--- config.mk ---
export PLATFORM = ihp-sg13g2
export DESIGN_NAME = seg7_decoder
export DESIGN_NICKNAME = d
export VERILOG_FILES = /design/src/rtl/seg7_decoder.sv
export SDC_FILE = /design/constraint.sdc
export NUM_CORES = 1
export LEC_CHECK = 0
export ABC_AREA = 1
export BUFFER_PORTS_ARGS = -buffer_cell sg13g2_buf_4
export CAP_MARGIN = 5
export CORE_AREA = 18 18 81 84
export DETAILED_ROUTE_END_ITERATION = 8
export DIE_AREA = 0 0 99 102
export PLACE_DENSITY = 0.36
export SKIP_CTS_REPAIR_TIMING = 1
export SYNTH_ARGS = -nofsm -noshare
export SYNTH_HDL_FRONTEND = slang
export SYNTH_SLANG_ARGS = --single-unit
--- constraint.sdc ---
create_clock -name i_clk -period 1.04 [get_ports i_clk]
set_input_delay 0 -clock i_clk [delete_from_list [all_inputs] [get_ports i_clk]]
set_output_delay 0 -clock i_clk [all_outputs]
set_load 0.02 [all_outputs]
--- src/rtl/seg7_decoder.sv ---
// Hex nibble to seven-segment decoder with a combinational output and a
// registered output; both share one decode and one polarity stage.
module seg7_decoder #(
    parameter bit ACTIVE_LOW = 1'b0
) (
    input  logic       i_clk,
    input  logic       i_rst_n,
    input  logic [3:0] iv_digit,
    input  logic       i_blank,
    output logic [6:0] ov_seg_async,
    output logic [6:0] ov_seg_sync
);

    // XOR mask applied after decode; also the "all segments off" value.
    localparam logic [6:0] POL_MASK = ACTIVE_LOW ? 7'h7F : 7'h00;

    // Active-high glyphs, bit0=a .. bit6=g.
    function automatic logic [6:0] hex_to_seg(input logic [3:0] digit);
        logic [6:0] seg;
        seg = 7'h00;
        case (digit)
            4'h0:    seg = 7'h3F;
            4'h1:    seg = 7'h06;
            4'h2:    seg = 7'h5B;
            4'h3:    seg = 7'h4F;
            4'h4:    seg = 7'h66;
            4'h5:    seg = 7'h6D;
            4'h6:    seg = 7'h7D;
            4'h7:    seg = 7'h07;
            4'h8:    seg = 7'h7F;
            4'h9:    seg = 7'h6F;
            4'hA:    seg = 7'h77;
            4'hB:    seg = 7'h7C;
            4'hC:    seg = 7'h39;
            4'hD:    seg = 7'h5E;
            4'hE:    seg = 7'h79;
            4'hF:    seg = 7'h71;
            default: seg = 7'h00;
        endcase
        return seg;
    endfunction

    logic [6:0] seg_hi_s;
    logic [6:0] seg_sync_r;

    // Shared decode; blank overrides the digit before polarity is applied.
    always_comb begin
        seg_hi_s = 7'h00;
        if (i_blank) begin
            seg_hi_s = 7'h00;
        end else begin
            seg_hi_s = hex_to_seg(iv_digit);
        end
    end

    assign ov_seg_async = seg_hi_s ^ POL_MASK;

    // Output register: reset shows a dark digit in either polarity.
    always_ff @(posedge i_clk or negedge i_rst_n) begin
        if (!i_rst_n) begin
            seg_sync_r <= POL_MASK;
        end else begin
            seg_sync_r <= ov_seg_async;
        end
    end

    assign ov_seg_sync = seg_sync_r;

endmodule

--- ihp-sg13g2_excerpts/config.mk ---
# From ihp-sg13g2/config.mk (excerpt)
# The design's config.mk overrides what is set with ?=.
export DONT_USE_CELLS += \
sg13g2_lgcp_1 \
sg13g2_sighold \
sg13g2_slgcp_1 \
sg13g2_dfrbp_2
export CORE_MARGIN ?= 17.5
export PLACE_DENSITY ?= 0.65
export MIN_ROUTING_LAYER    ?= Metal2
export MAX_ROUTING_LAYER    ?= Metal5
--- ihp-sg13g2_excerpts/tech.lef ---
# From ihp-sg13g2/lef/sg13g2_tech.lef (excerpt)
LAYER Metal2
  TYPE ROUTING ;
  DIRECTION VERTICAL ;
  PITCH 0.48 ;
  WIDTH 0.20 ;
END Metal2
LAYER Metal3
  TYPE ROUTING ;
  DIRECTION HORIZONTAL ;
  PITCH 0.42 ;
  WIDTH 0.20 ;
END Metal3
LAYER Metal4
  TYPE ROUTING ;
  DIRECTION VERTICAL ;
  PITCH 0.48 ;
  WIDTH 0.20 ;
END Metal4
LAYER Metal5
  TYPE ROUTING ;
  DIRECTION HORIZONTAL ;
  PITCH 0.42 ;
  WIDTH 0.20 ;
END Metal5
# From ihp-sg13g2/lef/sg13g2_stdcell.lef (excerpt)
SITE CoreSite
  CLASS CORE ;
  SIZE 0.48 BY 3.78 ;
END CoreSite
--- ihp-sg13g2_excerpts/setRC.tcl ---
# From ihp-sg13g2/setRC.tcl (excerpt)
# kohm/um and pF/um, for estimates until the routed wires are extracted.
set_layer_rc -layer Metal2 -resistance 2.53519E-03 -capacitance 1.69121E-04
set_layer_rc -layer Metal3 -resistance 1.54329E-03 -capacitance 1.82832E-04
set_layer_rc -layer Metal4 -resistance 6.31424E-04 -capacitance 1.66454E-04
set_layer_rc -layer Metal5 -resistance 6.84051E-04 -capacitance 8.57431E-05
set_wire_rc -signal -resistance 2.07259E-03 -capacitance 1.73072E-04
set_wire_rc -clock -resistance 2.48603E-03 -capacitance 1.44812E-04
--- ihp-sg13g2_excerpts/cells.lib ---
/* Excerpt of the cell library that the flow read, with its values unchanged. It holds, for a
   selection of cell families, the type with the most instances after synthesis of the first run. It
   also covers part of the worst setup path after synthesis of the first run. Some of that path's
   arcs have their delay table, with only the index points near the path's slews and loads. Other
   cells, attributes and tables are omitted. */
/* ihp-sg13g2/lib/sg13g2_stdcell_typ_1p20V_25C.lib */
library (sg13g2_stdcell_typ_1p20V_25C) {
  delay_model : table_lookup;
  capacitive_load_unit (1,pf);
  leakage_power_unit : "1pW";
  time_unit : "1ns";
  voltage_unit : "1V";
  nom_temperature : 25;
  nom_voltage : 1.2;
  operating_conditions (sg13g2_stdcell_typ_1p20V_25C) {
    process : 1;
    temperature : 25;
    voltage : 1.2;
  }
  lu_table_template (TIMING_DELAY_7x7ds1) {
    variable_1 : input_net_transition;
    variable_2 : total_output_net_capacitance;
  }
  cell (sg13g2_a21oi_1) {
    area : 9.072;
    cell_leakage_power : 114.477;
    pin (Y) {
      direction : "output";
      function : "!((A1*A2)+B1)";
    }
    pin (A1) {
      direction : "input";
      capacitance : 0.00301392;
    }
    pin (A2) {
      direction : "input";
      capacitance : 0.00304949;
    }
    pin (B1) {
      direction : "input";
      capacitance : 0.00287829;
    }
  }
  cell (sg13g2_dfrbpq_1) {
    area : 48.9888;
    cell_leakage_power : 510.516;
    pin (Q) {
      direction : "output";
      function : "IQ";
    }
    pin (CLK) {
      direction : "input";
      capacitance : 0.00276968;
    }
    pin (D) {
      direction : "input";
      capacitance : 0.00141962;
    }
    pin (RESET_B) {
      direction : "input";
      capacitance : 0.00508666;
    }
    ff (IQ,IQN) {
      clear : "RESET_B'";
      clocked_on : "CLK";
      next_state : "D";
    }
  }
  cell (sg13g2_inv_4) {
    area : 10.8864;
    cell_leakage_power : 251.89;
    pin (Y) {
      direction : "output";
      function : "!(A)";
      timing () {
        related_pin : "A";
        timing_sense : negative_unate;
        timing_type : combinational;
        cell_fall (TIMING_DELAY_7x7ds1) {
          index_1 ("0.0186, 0.0966");
          index_2 ("0.001, 0.0936");
          values ( \
            "0.0162646, 0.0721143", \
            "0.0319803, 0.117677" \
          );
        }
      }
    }
    pin (A) {
      direction : "input";
      capacitance : 0.0112211;
    }
  }
  cell (sg13g2_nand2_1) {
    area : 7.2576;
    cell_leakage_power : 81.2456;
    pin (Y) {
      direction : "output";
      function : "!(A*B)";
    }
    pin (A) {
      direction : "input";
      capacitance : 0.00288593;
    }
    pin (B) {
      direction : "input";
      capacitance : 0.00297812;
    }
  }
  cell (sg13g2_nor2_1) {
    area : 7.2576;
    cell_leakage_power : 82.9235;
    pin (Y) {
      direction : "output";
      function : "!(A+B)";
      timing () {
        related_pin : "B";
        timing_sense : negative_unate;
        timing_type : combinational;
        cell_rise (TIMING_DELAY_7x7ds1) {
          index_1 ("0.0186, 0.0966, 0.174");
          index_2 ("0.001, 0.0234");
          values ( \
            "0.0354437, 0.167884", \
            "0.0583183, 0.203188", \
            "0.0706742, 0.236449" \
          );
        }
      }
    }
    pin (A) {
      direction : "input";
      capacitance : 0.00304068;
    }
    pin (B) {
      direction : "input";
      capacitance : 0.00291906;
    }
  }
  cell (sg13g2_nor3_1) {
    area : 9.072;
    pin (Y) {
      direction : "output";
      function : "!(A+B+C)";
      timing () {
        related_pin : "B";
        timing_sense : negative_unate;
        timing_type : combinational;
        cell_fall (TIMING_DELAY_7x7ds1) {
          index_1 ("0.0186, 0.0966");
          index_2 ("0.001, 0.0234");
          values ( \
            "0.0273602, 0.0768107", \
            "0.0555303, 0.123415" \
          );
        }
      }
      timing () {
        related_pin : "C";
        timing_sense : negative_unate;
        timing_type : combinational;
        cell_rise (TIMING_DELAY_7x7ds1) {
          index_1 ("0.0186, 0.0966, 0.174");
          index_2 ("0.001, 0.0234");
          values ( \
            "0.05497, 0.255903", \
            "0.079928, 0.28532", \
            "0.0963977, 0.315647" \
          );
        }
      }
    }
    pin (A) {
      direction : "input";
      capacitance : 0.00301098;
    }
    pin (B) {
      direction : "input";
      capacitance : 0.00302226;
    }
    pin (C) {
      direction : "input";
      capacitance : 0.00289876;
    }
  }
}
======== Word level (Yosys, flattened, before mapping) ========
Memories as Yosys holds them, arrays and structs flattened.
Cells that the tools add are included.
word-level totals
  bits in registers ....................... 7
  bits in latches ......................... 0
  bits in writable memories ............... 0
  ROM bits ................................ 112
  input port bits ......................... 7
  output and inout bits ................... 14
  logic and storage cells ................. 3
  memories kept ........................... 1
memories
  memory            words  width  read ports  clocked after Yosys merged registers in  write ports  RTL line  source
  (name not given)  16     7      1           0                                        0            21        case (digit)
operators by class
  $add $sub $neg .......................... 0
  multipliers ............................. 0
  div/mod/pow operators ................... 0
  order comparisons ....................... 0
  equal/unequal tests ..................... 0
  shift-type cells ........................ 0
  mux-type cells .......................... 1
  bitwise logic cells ..................... 0
  reduce and logical (&&, ||, !) cells .... 0
operators by type and width
  operator  count
  $mux 7    1

======== Longest topological paths before layout ========
Gate-level depths: netlist of the first run.
An unclocked memory read counts as a cell.
  depth after elaboration ................. 2
  gate-level depth with buffers ........... 6

======== Worst setup path before layout of the first run ========
Ideal clock, no wire load.
  path kind ............................... input-to-reg
  from .................................... input port iv_digit[1]
  to ...................................... register seg_sync_r[6], in the netlist ov_seg_sync[6]
  arrival time ............................ 0.377 ns
  setup slack ............................. 0.456 ns
  stages on the path ...................... 4
  cell sequence ........................... inv_4 > nor2_1 > nor3_1 > nor3_1
between the ends
  cells in the longest elaborated chain, start to end .. 2
RTL lines
  item                       RTL line  source
  start, declared            8         input logic [3:0] iv_digit,
  $mem_v2 16x7               -
  $mux 7                     49        if (i_blank) begin
  named net ov_seg_async[6]  10        output logic [6:0] ov_seg_async,
  end signal, assigned       63        seg_sync_r <= ov_seg_async;
  end, declared              44        logic [6:0] seg_sync_r;
The timed path passes the listed nets, and every way through them passes these cells.

======== Worst setup path after layout of the first run ========
  from .................................... input port iv_digit[2]
  to ...................................... output port ov_seg_async[3]
between the ends
  cells in the longest elaborated chain, start to end .. 2
RTL lines
  item           RTL line
  $mem_v2 16x7   -
  $mux 7         49
  end, declared  10
No other way between the ends.

======== The excerpt's cells in the synthesized netlist of the first run ========
instances and area
  library cell                  count  total area (µm²)
  nand2_1                       12     87.1
  dfrbpq_1                      7      342.9
  nor2_1                        7      50.8
  a21oi_1                       4      36.3
  inv_4                         3      32.7
  nor3_1                        3      27.2
  types not in the excerpt (8)  13     127.0
  all cells                     49     704.0

======== Cell delays on the worst setup path before layout of the first run ========
Ideal clock, no wire load.
launch
  path kind ............................... input-to-reg
  arrival at the input port ............... 0.0000 ns
arcs
  library cell  timing arc  transitions  slew at the input (ns)  load capacitance (pF)  cell delay (ns)  output arrival (ns)
  inv_4         A->Y        rise->fall   0.0000                  0.0172                 0.0210           0.0210
  nor2_1        B->Y        fall->rise   0.0163                  0.0059                 0.0638           0.0848
  nor3_1        B->Y        rise->fall   0.0665                  0.0028                 0.0496           0.1345
  nor3_1        C->Y        fall->rise   0.0309                  0.0214                 0.2426           0.3771
end of the path
  arrival time ............................ 0.3771 ns
  required time ........................... 0.8331 ns
  setup slack ............................. 0.4560 ns

==> reports/results.md, run 1 <==
| Parameter | Reported |
|---|---|
| Outcome | completed |
| Transition time at the pin with the least slew margin | 125.5 ps |
| Antenna Violating Nets Remaining | 0 |
| Clock Pin Slew Worst Setup and Hold Paths | 40 ps |
| Starting utilization of the core area | 17.56% |
| Most area-hungry cell type in the Yosys netlist | sg13g2_dfrbpq_1 |
| Shortest clock period the worst path allows after layout | 551.7 ps |
| Number of antenna violations at the first check in global routing | 0 |
| Width of the die | 99 microns |
| Post-route setup slack | 488.3 ps |
| Number of hold violations in the final report | 0 |
| Worst slew margin | 94.99% |
| Worst Hold Class | in -> reg |
| Via count of the routed design | 379 |
| First-pass GRT wire length | 2433 microns |
| Min Hold Slack | 12.18 ps |
| Number of buffer and inverter instances along the worst setup path | 3 |
| Critical path start-end classification | in -> out |
| Largest net degree at the start of global routing | 9 |
| Synth unique cells | 14 |
| Post-synthesis net count | 56 |
| IO Port Bufs | 20 |
| Flip-flop and latch count after synthesis | 7 |
| Largest cells by area after synthesis | sg13g2_dfrbpq_1 49%, sg13g2_nand2_1 12%, sg13g2_nor2_1 7.2% |
| Diode insertion count for antenna repair | 0 |
| Initial detailed-routing violation count | 15 |
| Number of buffers inserted during clock tree synthesis | 3 |
| Cell seen most often among critical-path stages | sg13g2_buf_4 |
| Cells along the critical path | buf_4 > inv_4 > a21oi_2 > nand2_2 > nor2b_1 > nor2_1 > buf_4 |
| Routed length per placed instance | 21.47 microns |
| Max-fanout violation count | 0 |
| Worst setup EP type | primary output |
| Clock tree from TritonCTS | built |
| Core Rows | 17 |
| Area growth syn-to-layout | 45.88% |
| DRC Markers | 0 |
| CTS HTree Levels | 1 |
| Final nets | 81 |
| Arrival time worst endpoint | 550 ps |
| Unrepaired setup endpoints after global routing | false |
| Area of the placeable core | 0.004010 sq mm |
| Die Outline Area | 0.01010 sq mm |
| Chip Height | 102 microns |
| Power density cells | 625.8 mW/mm^2 |
| Fraction of layout instances using a drive strength above 1 | 41.10% |
| Required time reported for the critical path endpoint | 1040 ps |
| Maximum resistive drop on vdd | 0.6401 mV |
| Max Buffers Root-to-Sink | 2 |
| Well-Tap Cells | 0 |
| Worst path top cell family by delay | buffers and inverters |
| Max-cap viol count | 0 |
| Maximum single-stage delay on the critical path | 120 ps |
| Number of warning messages in the yosys log | 1 |
| Setup violations, final | 0 |
| Standard cell with the maximum stage delay on the critical path | sg13g2_buf_4 |
| HPWL after DPL | 1394 microns |
| Dpl ws | 456.7 ps |
| Number of search-and-repair iterations in the first detailed-routing pass | 4 |
| Share of Yosys cell area claimed by the top area cell type | 48.71% |
| Static Leak | 188.9 nW |
| Post-Synthesis Cell Area | 704.0 sq um |
| Vias in the first global route | 390 |
| GRT overflow | 0 |
| Setup TNS Final | 0 ps |
| Crit path launch type | input port |
| Fraction of the cycle the final worst path needs | 53.05% |
| CTS Root Buffer Type | sg13g2_buf_2 |
| Via-per-instance ratio | 5.192 |
| Global placer's final weighted congestion | 0.4523 |
| Synthesized netlist cell count | 49 |
| Highest fanout seen on the critical path | 8 |
| Total global routing track utilization | 2.368% |
| Slew Viols, Final | 0 |
| Detailed-route wire length | 1567 microns |
| Post-synthesis sequential area ratio | 48.71% |
| Flip-flop count of the largest register after layout | 7 |
| Fmax | 1813 MHz |
| Syn_area_per_cell | 14.37 sq um |
| Boundary pin count | 21 |
| Sinks on Clock Net | 7 |
report_power, final:
group,switching (mW),internal (mW)
Combinational,0.0744,0.0646
Clock,0.0570,0.0596
Sequential,0.00332,0.384
per-stage QoR:
stage	area [sq um]	cells	utilization (%)	total power, mW
4_1_cts	1027	73	25.61	0.6504
3_3_place_gp	994.3	69	24.80	0.5361
2_1_floorplan	704.0	49	-	0.4515
5_1_grt	1027	73	25.61	0.6771
6_report	1027	73	25.61	0.6426
3_5_place_dp	994.3	69	24.80	0.5337
per-layer routing:
metal | global-route usage, % | wire (microns)
Metal5 | 0 | 0
Metal2 | 5.595 | 766
Metal3 | 4.013 | 801
Metal4 | 0 | 0
synthesized netlist by cell type:
library cell and n:
sg13g2_nor2b_1 1, sg13g2_nor3_1 3, sg13g2_inv_4 3, sg13g2_inv_2 1, sg13g2_a21oi_2 1, sg13g2_nand2_2 2
sg13g2_dfrbpq_1 7, sg13g2_o21ai_1 2, sg13g2_inv_1 1, sg13g2_nor2_1 7, sg13g2_xnor2_1 1, sg13g2_a21oi_1 4
sg13g2_nand2_1 12, sg13g2_nand3_1 4
path summary, 6_finish.rpt:
| kind | end | cells after the start | start | slack [ps] |
|---|---|---|---|---|
| min in group asynchronous | ov_seg_sync[5] | 1 | i_rst_n | 60 |
| min | ov_seg_sync[2] | 2 | i_blank | 10 |
| max in group asynchronous | ov_seg_sync[3] | 1 | i_rst_n | 960 |
| max | ov_seg_async[3] | 7 | iv_digit[2] | 490 |
cells in the final DEF, fill, tap and decap left out:
| cell | n |
|---|---|
| sg13g2_xnor2_1 | 1 |
| sg13g2_inv_2 | 1 |
| sg13g2_nor3_1 | 3 |
| sg13g2_nand2_1 | 12 |
| sg13g2_buf_4 | 20 |
| sg13g2_a21oi_1 | 4 |
| sg13g2_a21oi_2 | 1 |
| sg13g2_inv_1 | 2 |
| sg13g2_nor2_1 | 7 |
| sg13g2_nand3_1 | 4 |
| sg13g2_nor2b_1 | 1 |
| sg13g2_dfrbpq_1 | 7 |
| sg13g2_nand2_2 | 2 |
| sg13g2_inv_4 | 3 |
| sg13g2_buf_2 | 3 |
| sg13g2_o21ai_1 | 2 |
layout make-up:
class,count,area (sq um)
fill,298,2983
sequential,7,342.9
multi-input combinational,37,315.7
timing repair buffer,20,290.3
inverter,5,45.36
clock buffer,3,27.22
clock inverter,1,5.443
kinds of logic after synthesis:
kind of cell | Yosys count | synth area share (%)
AND/OR/NAND/NOR | 29 | 32.99
AO/OA/AOI/OAI | 7 | 9.794
flip-flops | 7 | 48.71
buffers and inverters | 5 | 6.443
XOR/XNOR | 1 | 2.062
Note: power is estimated with default switching activity, not from simulation.
==> inputs of run 2 (changes only) <==
- clock period: 1.04 -> 0.8 ns (I/O delays scaled with it)
==> run 2 against run 1 <==
Net effect: count of clock-buffer cells in the layout is the same; sequential share of layout area unchanged; hold slack improved by 1.1 ps; setup slack lost 230 ps; combinational power increased by 30%; first-iteration DRC count shrank 40%; flip-flop and latch count unchanged; sequential power rose by 30%; non-clock buffer count stayed put; die area unchanged; utilization unchanged; critical path type unchanged.
==> reports/results.md, run 2 (synthesized netlist as in run 1, its figures left out) <==
| Parameter | Reported | Delta |
|---|---|---|
| Worst setup EP type | primary output |  |
| Clock tree from TritonCTS | built |  |
| Width of the die | 99 microns | unchanged |
| Number of search-and-repair iterations in the first detailed-routing pass | 3 | -1 |
| HPWL after DPL | 1381 microns | -0.93% |
| Commonest non-fill, non-tap cell in the layout | sg13g2_buf_4 |  |
| Maximum resistive drop on vdd | 0.6585 mV | +2.9% |
| Area growth syn-to-layout | 45.88% | unchanged |
| Post-layout instance count excluding filler cells | 73 | unchanged |
| Number of hold violations in the final report | 0 | unchanged |
| Final Cell Area | 0.001027 sq mm | unchanged |
| Max-fanout violation count | 0 | unchanged |
| Total cell area at the placement stage | 994.3 sq um | unchanged |
| Power density cells | 815.7 mW/mm^2 | +30% |
| Transition time at the pin with the least slew margin | 154.9 ps | +29.32 ps |
| Initial detailed-routing violation count | 9 | -6 |
| Number of buffers inserted during clock tree synthesis | 3 | unchanged |
| Unrepaired setup endpoints after global routing | false |  |
| Worst slew margin | 93.82% | -1.2 points |
| GRT overflow | 0 | unchanged |
| Setup violations, final | 0 | unchanged |
| Sinks on Clock Net | 7 | unchanged |
| Setup TNS Final | 0 ps | unchanged |
| Via-per-instance ratio | 5.096 | -1.8% |
| Number of instances in the placed design | 69 | unchanged |
| IO Port Bufs | 20 | unchanged |
| Number of antenna violations at the first check in global routing | 0 | unchanged |
| Shortest clock period the worst path allows after layout | 546.1 ps |  |
| Highest fanout seen on the critical path | 8 | unchanged |
| CTS Root Buffer Type | sg13g2_buf_2 |  |
| Worst Hold Class | in -> reg |  |
| Total global routing track utilization | 2.399% | +0.031 points |
| Max-cap viol count | 0 | unchanged |
| Starting utilization of the core area | 17.56% | unchanged |
| Global placer's final weighted congestion | 0.4517 | -0.13% |
| Vias in the first global route | 405 | +3.8% |
| Fraction of the cycle the final worst path needs | 68.26% |  |
| Final nets | 81 | unchanged |
| Static Leak | 192.0 nW | +1.7% |
| Outcome | completed |  |
| Well-Tap Cells | 0 | unchanged |
| DRC Markers | 0 | unchanged |
| Fraction of layout instances using a drive strength above 1 | 41.10% | unchanged |
| Most frequent cells in the layout | 20 x sg13g2_buf_4, 12 x sg13g2_nand2_1, 7 x sg13g2_nor2_1, 7 x sg13g2_dfrbpq_1 |  |
| Diode insertion count for antenna repair | 0 | unchanged |
| Largest net degree at the start of global routing | 9 | unchanged |
| Area of the placeable core | 0.004010 sq mm | unchanged |
| Boundary pin count | 21 | unchanged |
| Flip-flop count of the largest register after layout | 7 | unchanged |
| Crit path launch type | input port |  |
| Fmax | 1831 MHz |  |
| Routed length per placed instance | 21.62 microns | +0.70% |
| Via count of the routed design | 372 | -1.8% |
| Filler Cell Count | 285 | -4.4% |
| Die Outline Area | 0.01010 sq mm | unchanged |
| First-pass GRT wire length | 2541 microns | +4.4% |
| Antenna Violating Nets Remaining | 0 | unchanged |
| Arrival time worst endpoint | 550 ps | about the same |
| Core Rows | 17 | unchanged |
| Clock Pin Slew Worst Setup and Hold Paths | 50 ps | about the same |
| Max Buffers Root-to-Sink | 2 | unchanged |
| Slew Viols, Final | 0 | unchanged |
| CTS HTree Levels | 1 | unchanged |
| Chip Height | 102 microns | unchanged |
| Critical path start-end classification | in -> out |  |
| Required time reported for the critical path endpoint | 800 ps | -240 ps |
| Detailed-route wire length | 1578 microns | +0.70% |
## run 2: cell counts in the layout (fill, tap and decap cells not counted)
Identical to the previous run, type by type.
## run 2: final timing paths
check	startpoint	to	cells past startpoint	slack [ps]
max in group asynchronous	i_rst_n	ov_seg_sync[3]	1	710
hold / removal	i_blank	ov_seg_sync[2]	2	10
min in group asynchronous	i_rst_n	ov_seg_sync[6]	1	60
setup / recovery	iv_digit[2]	ov_seg_async[6]	6	250
## run 2: per-layer routing
| layer | routed length, microns | up-vias | track usage (%) |
|---|---|---|---|
| Metal2 | 790 | 159 | 5.642 |
| Metal5 | 0 | - | 0 |
| Metal1 | - | 213 | - |
| Metal4 | 0 | 0 | 0 |
| Metal3 | 788 | 0 | 4.088 |
## run 2: worst max-delay path, cell delays in order
cell and delay [ps]:
sg13g2_buf_4 100, sg13g2_inv_4 40, sg13g2_a21oi_2 70, sg13g2_nor3_1 50, sg13g2_nor3_1 140, sg13g2_buf_4 150
## run 2: layout make-up
| class | count | area (sq um) | area share (%) |
|---|---|---|---|
| clock buffer | 3 | 27.22 | 2.650 |
| inverter | 5 | 45.36 | 4.417 |
| timing repair buffer | 20 | 290.3 | 28.27 |
| sequential | 7 | 342.9 | 33.39 |
| multi-input combinational | 37 | 315.7 | 30.74 |
| clock inverter | 1 | 5.443 | 0.5300 |
## run 2: where the power goes
| group | internal [mW] | switching [mW] |
|---|---|---|
| clock network | 0.0776 | 0.0762 |
| registers | 0.498 | 0.00428 |
| logic | 0.0839 | 0.0972 |
| total | 0.660 | 0.178 |
## run 2: per-stage QoR
stage / power [mW] / hold slack, ps / utilization, % / worst slack (ps)
2_1_floorplan: 0.5870 / 58.84 / - / 216.0
3_3_place_gp: 0.6967 / 176.1 / 24.80 / 212.3
3_5_place_dp: 0.6936 / 175.2 / 24.80 / 228.8
4_1_cts: 0.8468 / 14.45 / 25.61 / 239.7
5_1_grt: 0.8844 / 8.310 / 25.61 / 175.5
6_report: 0.8377 / 13.24 / 25.61 / 253.9
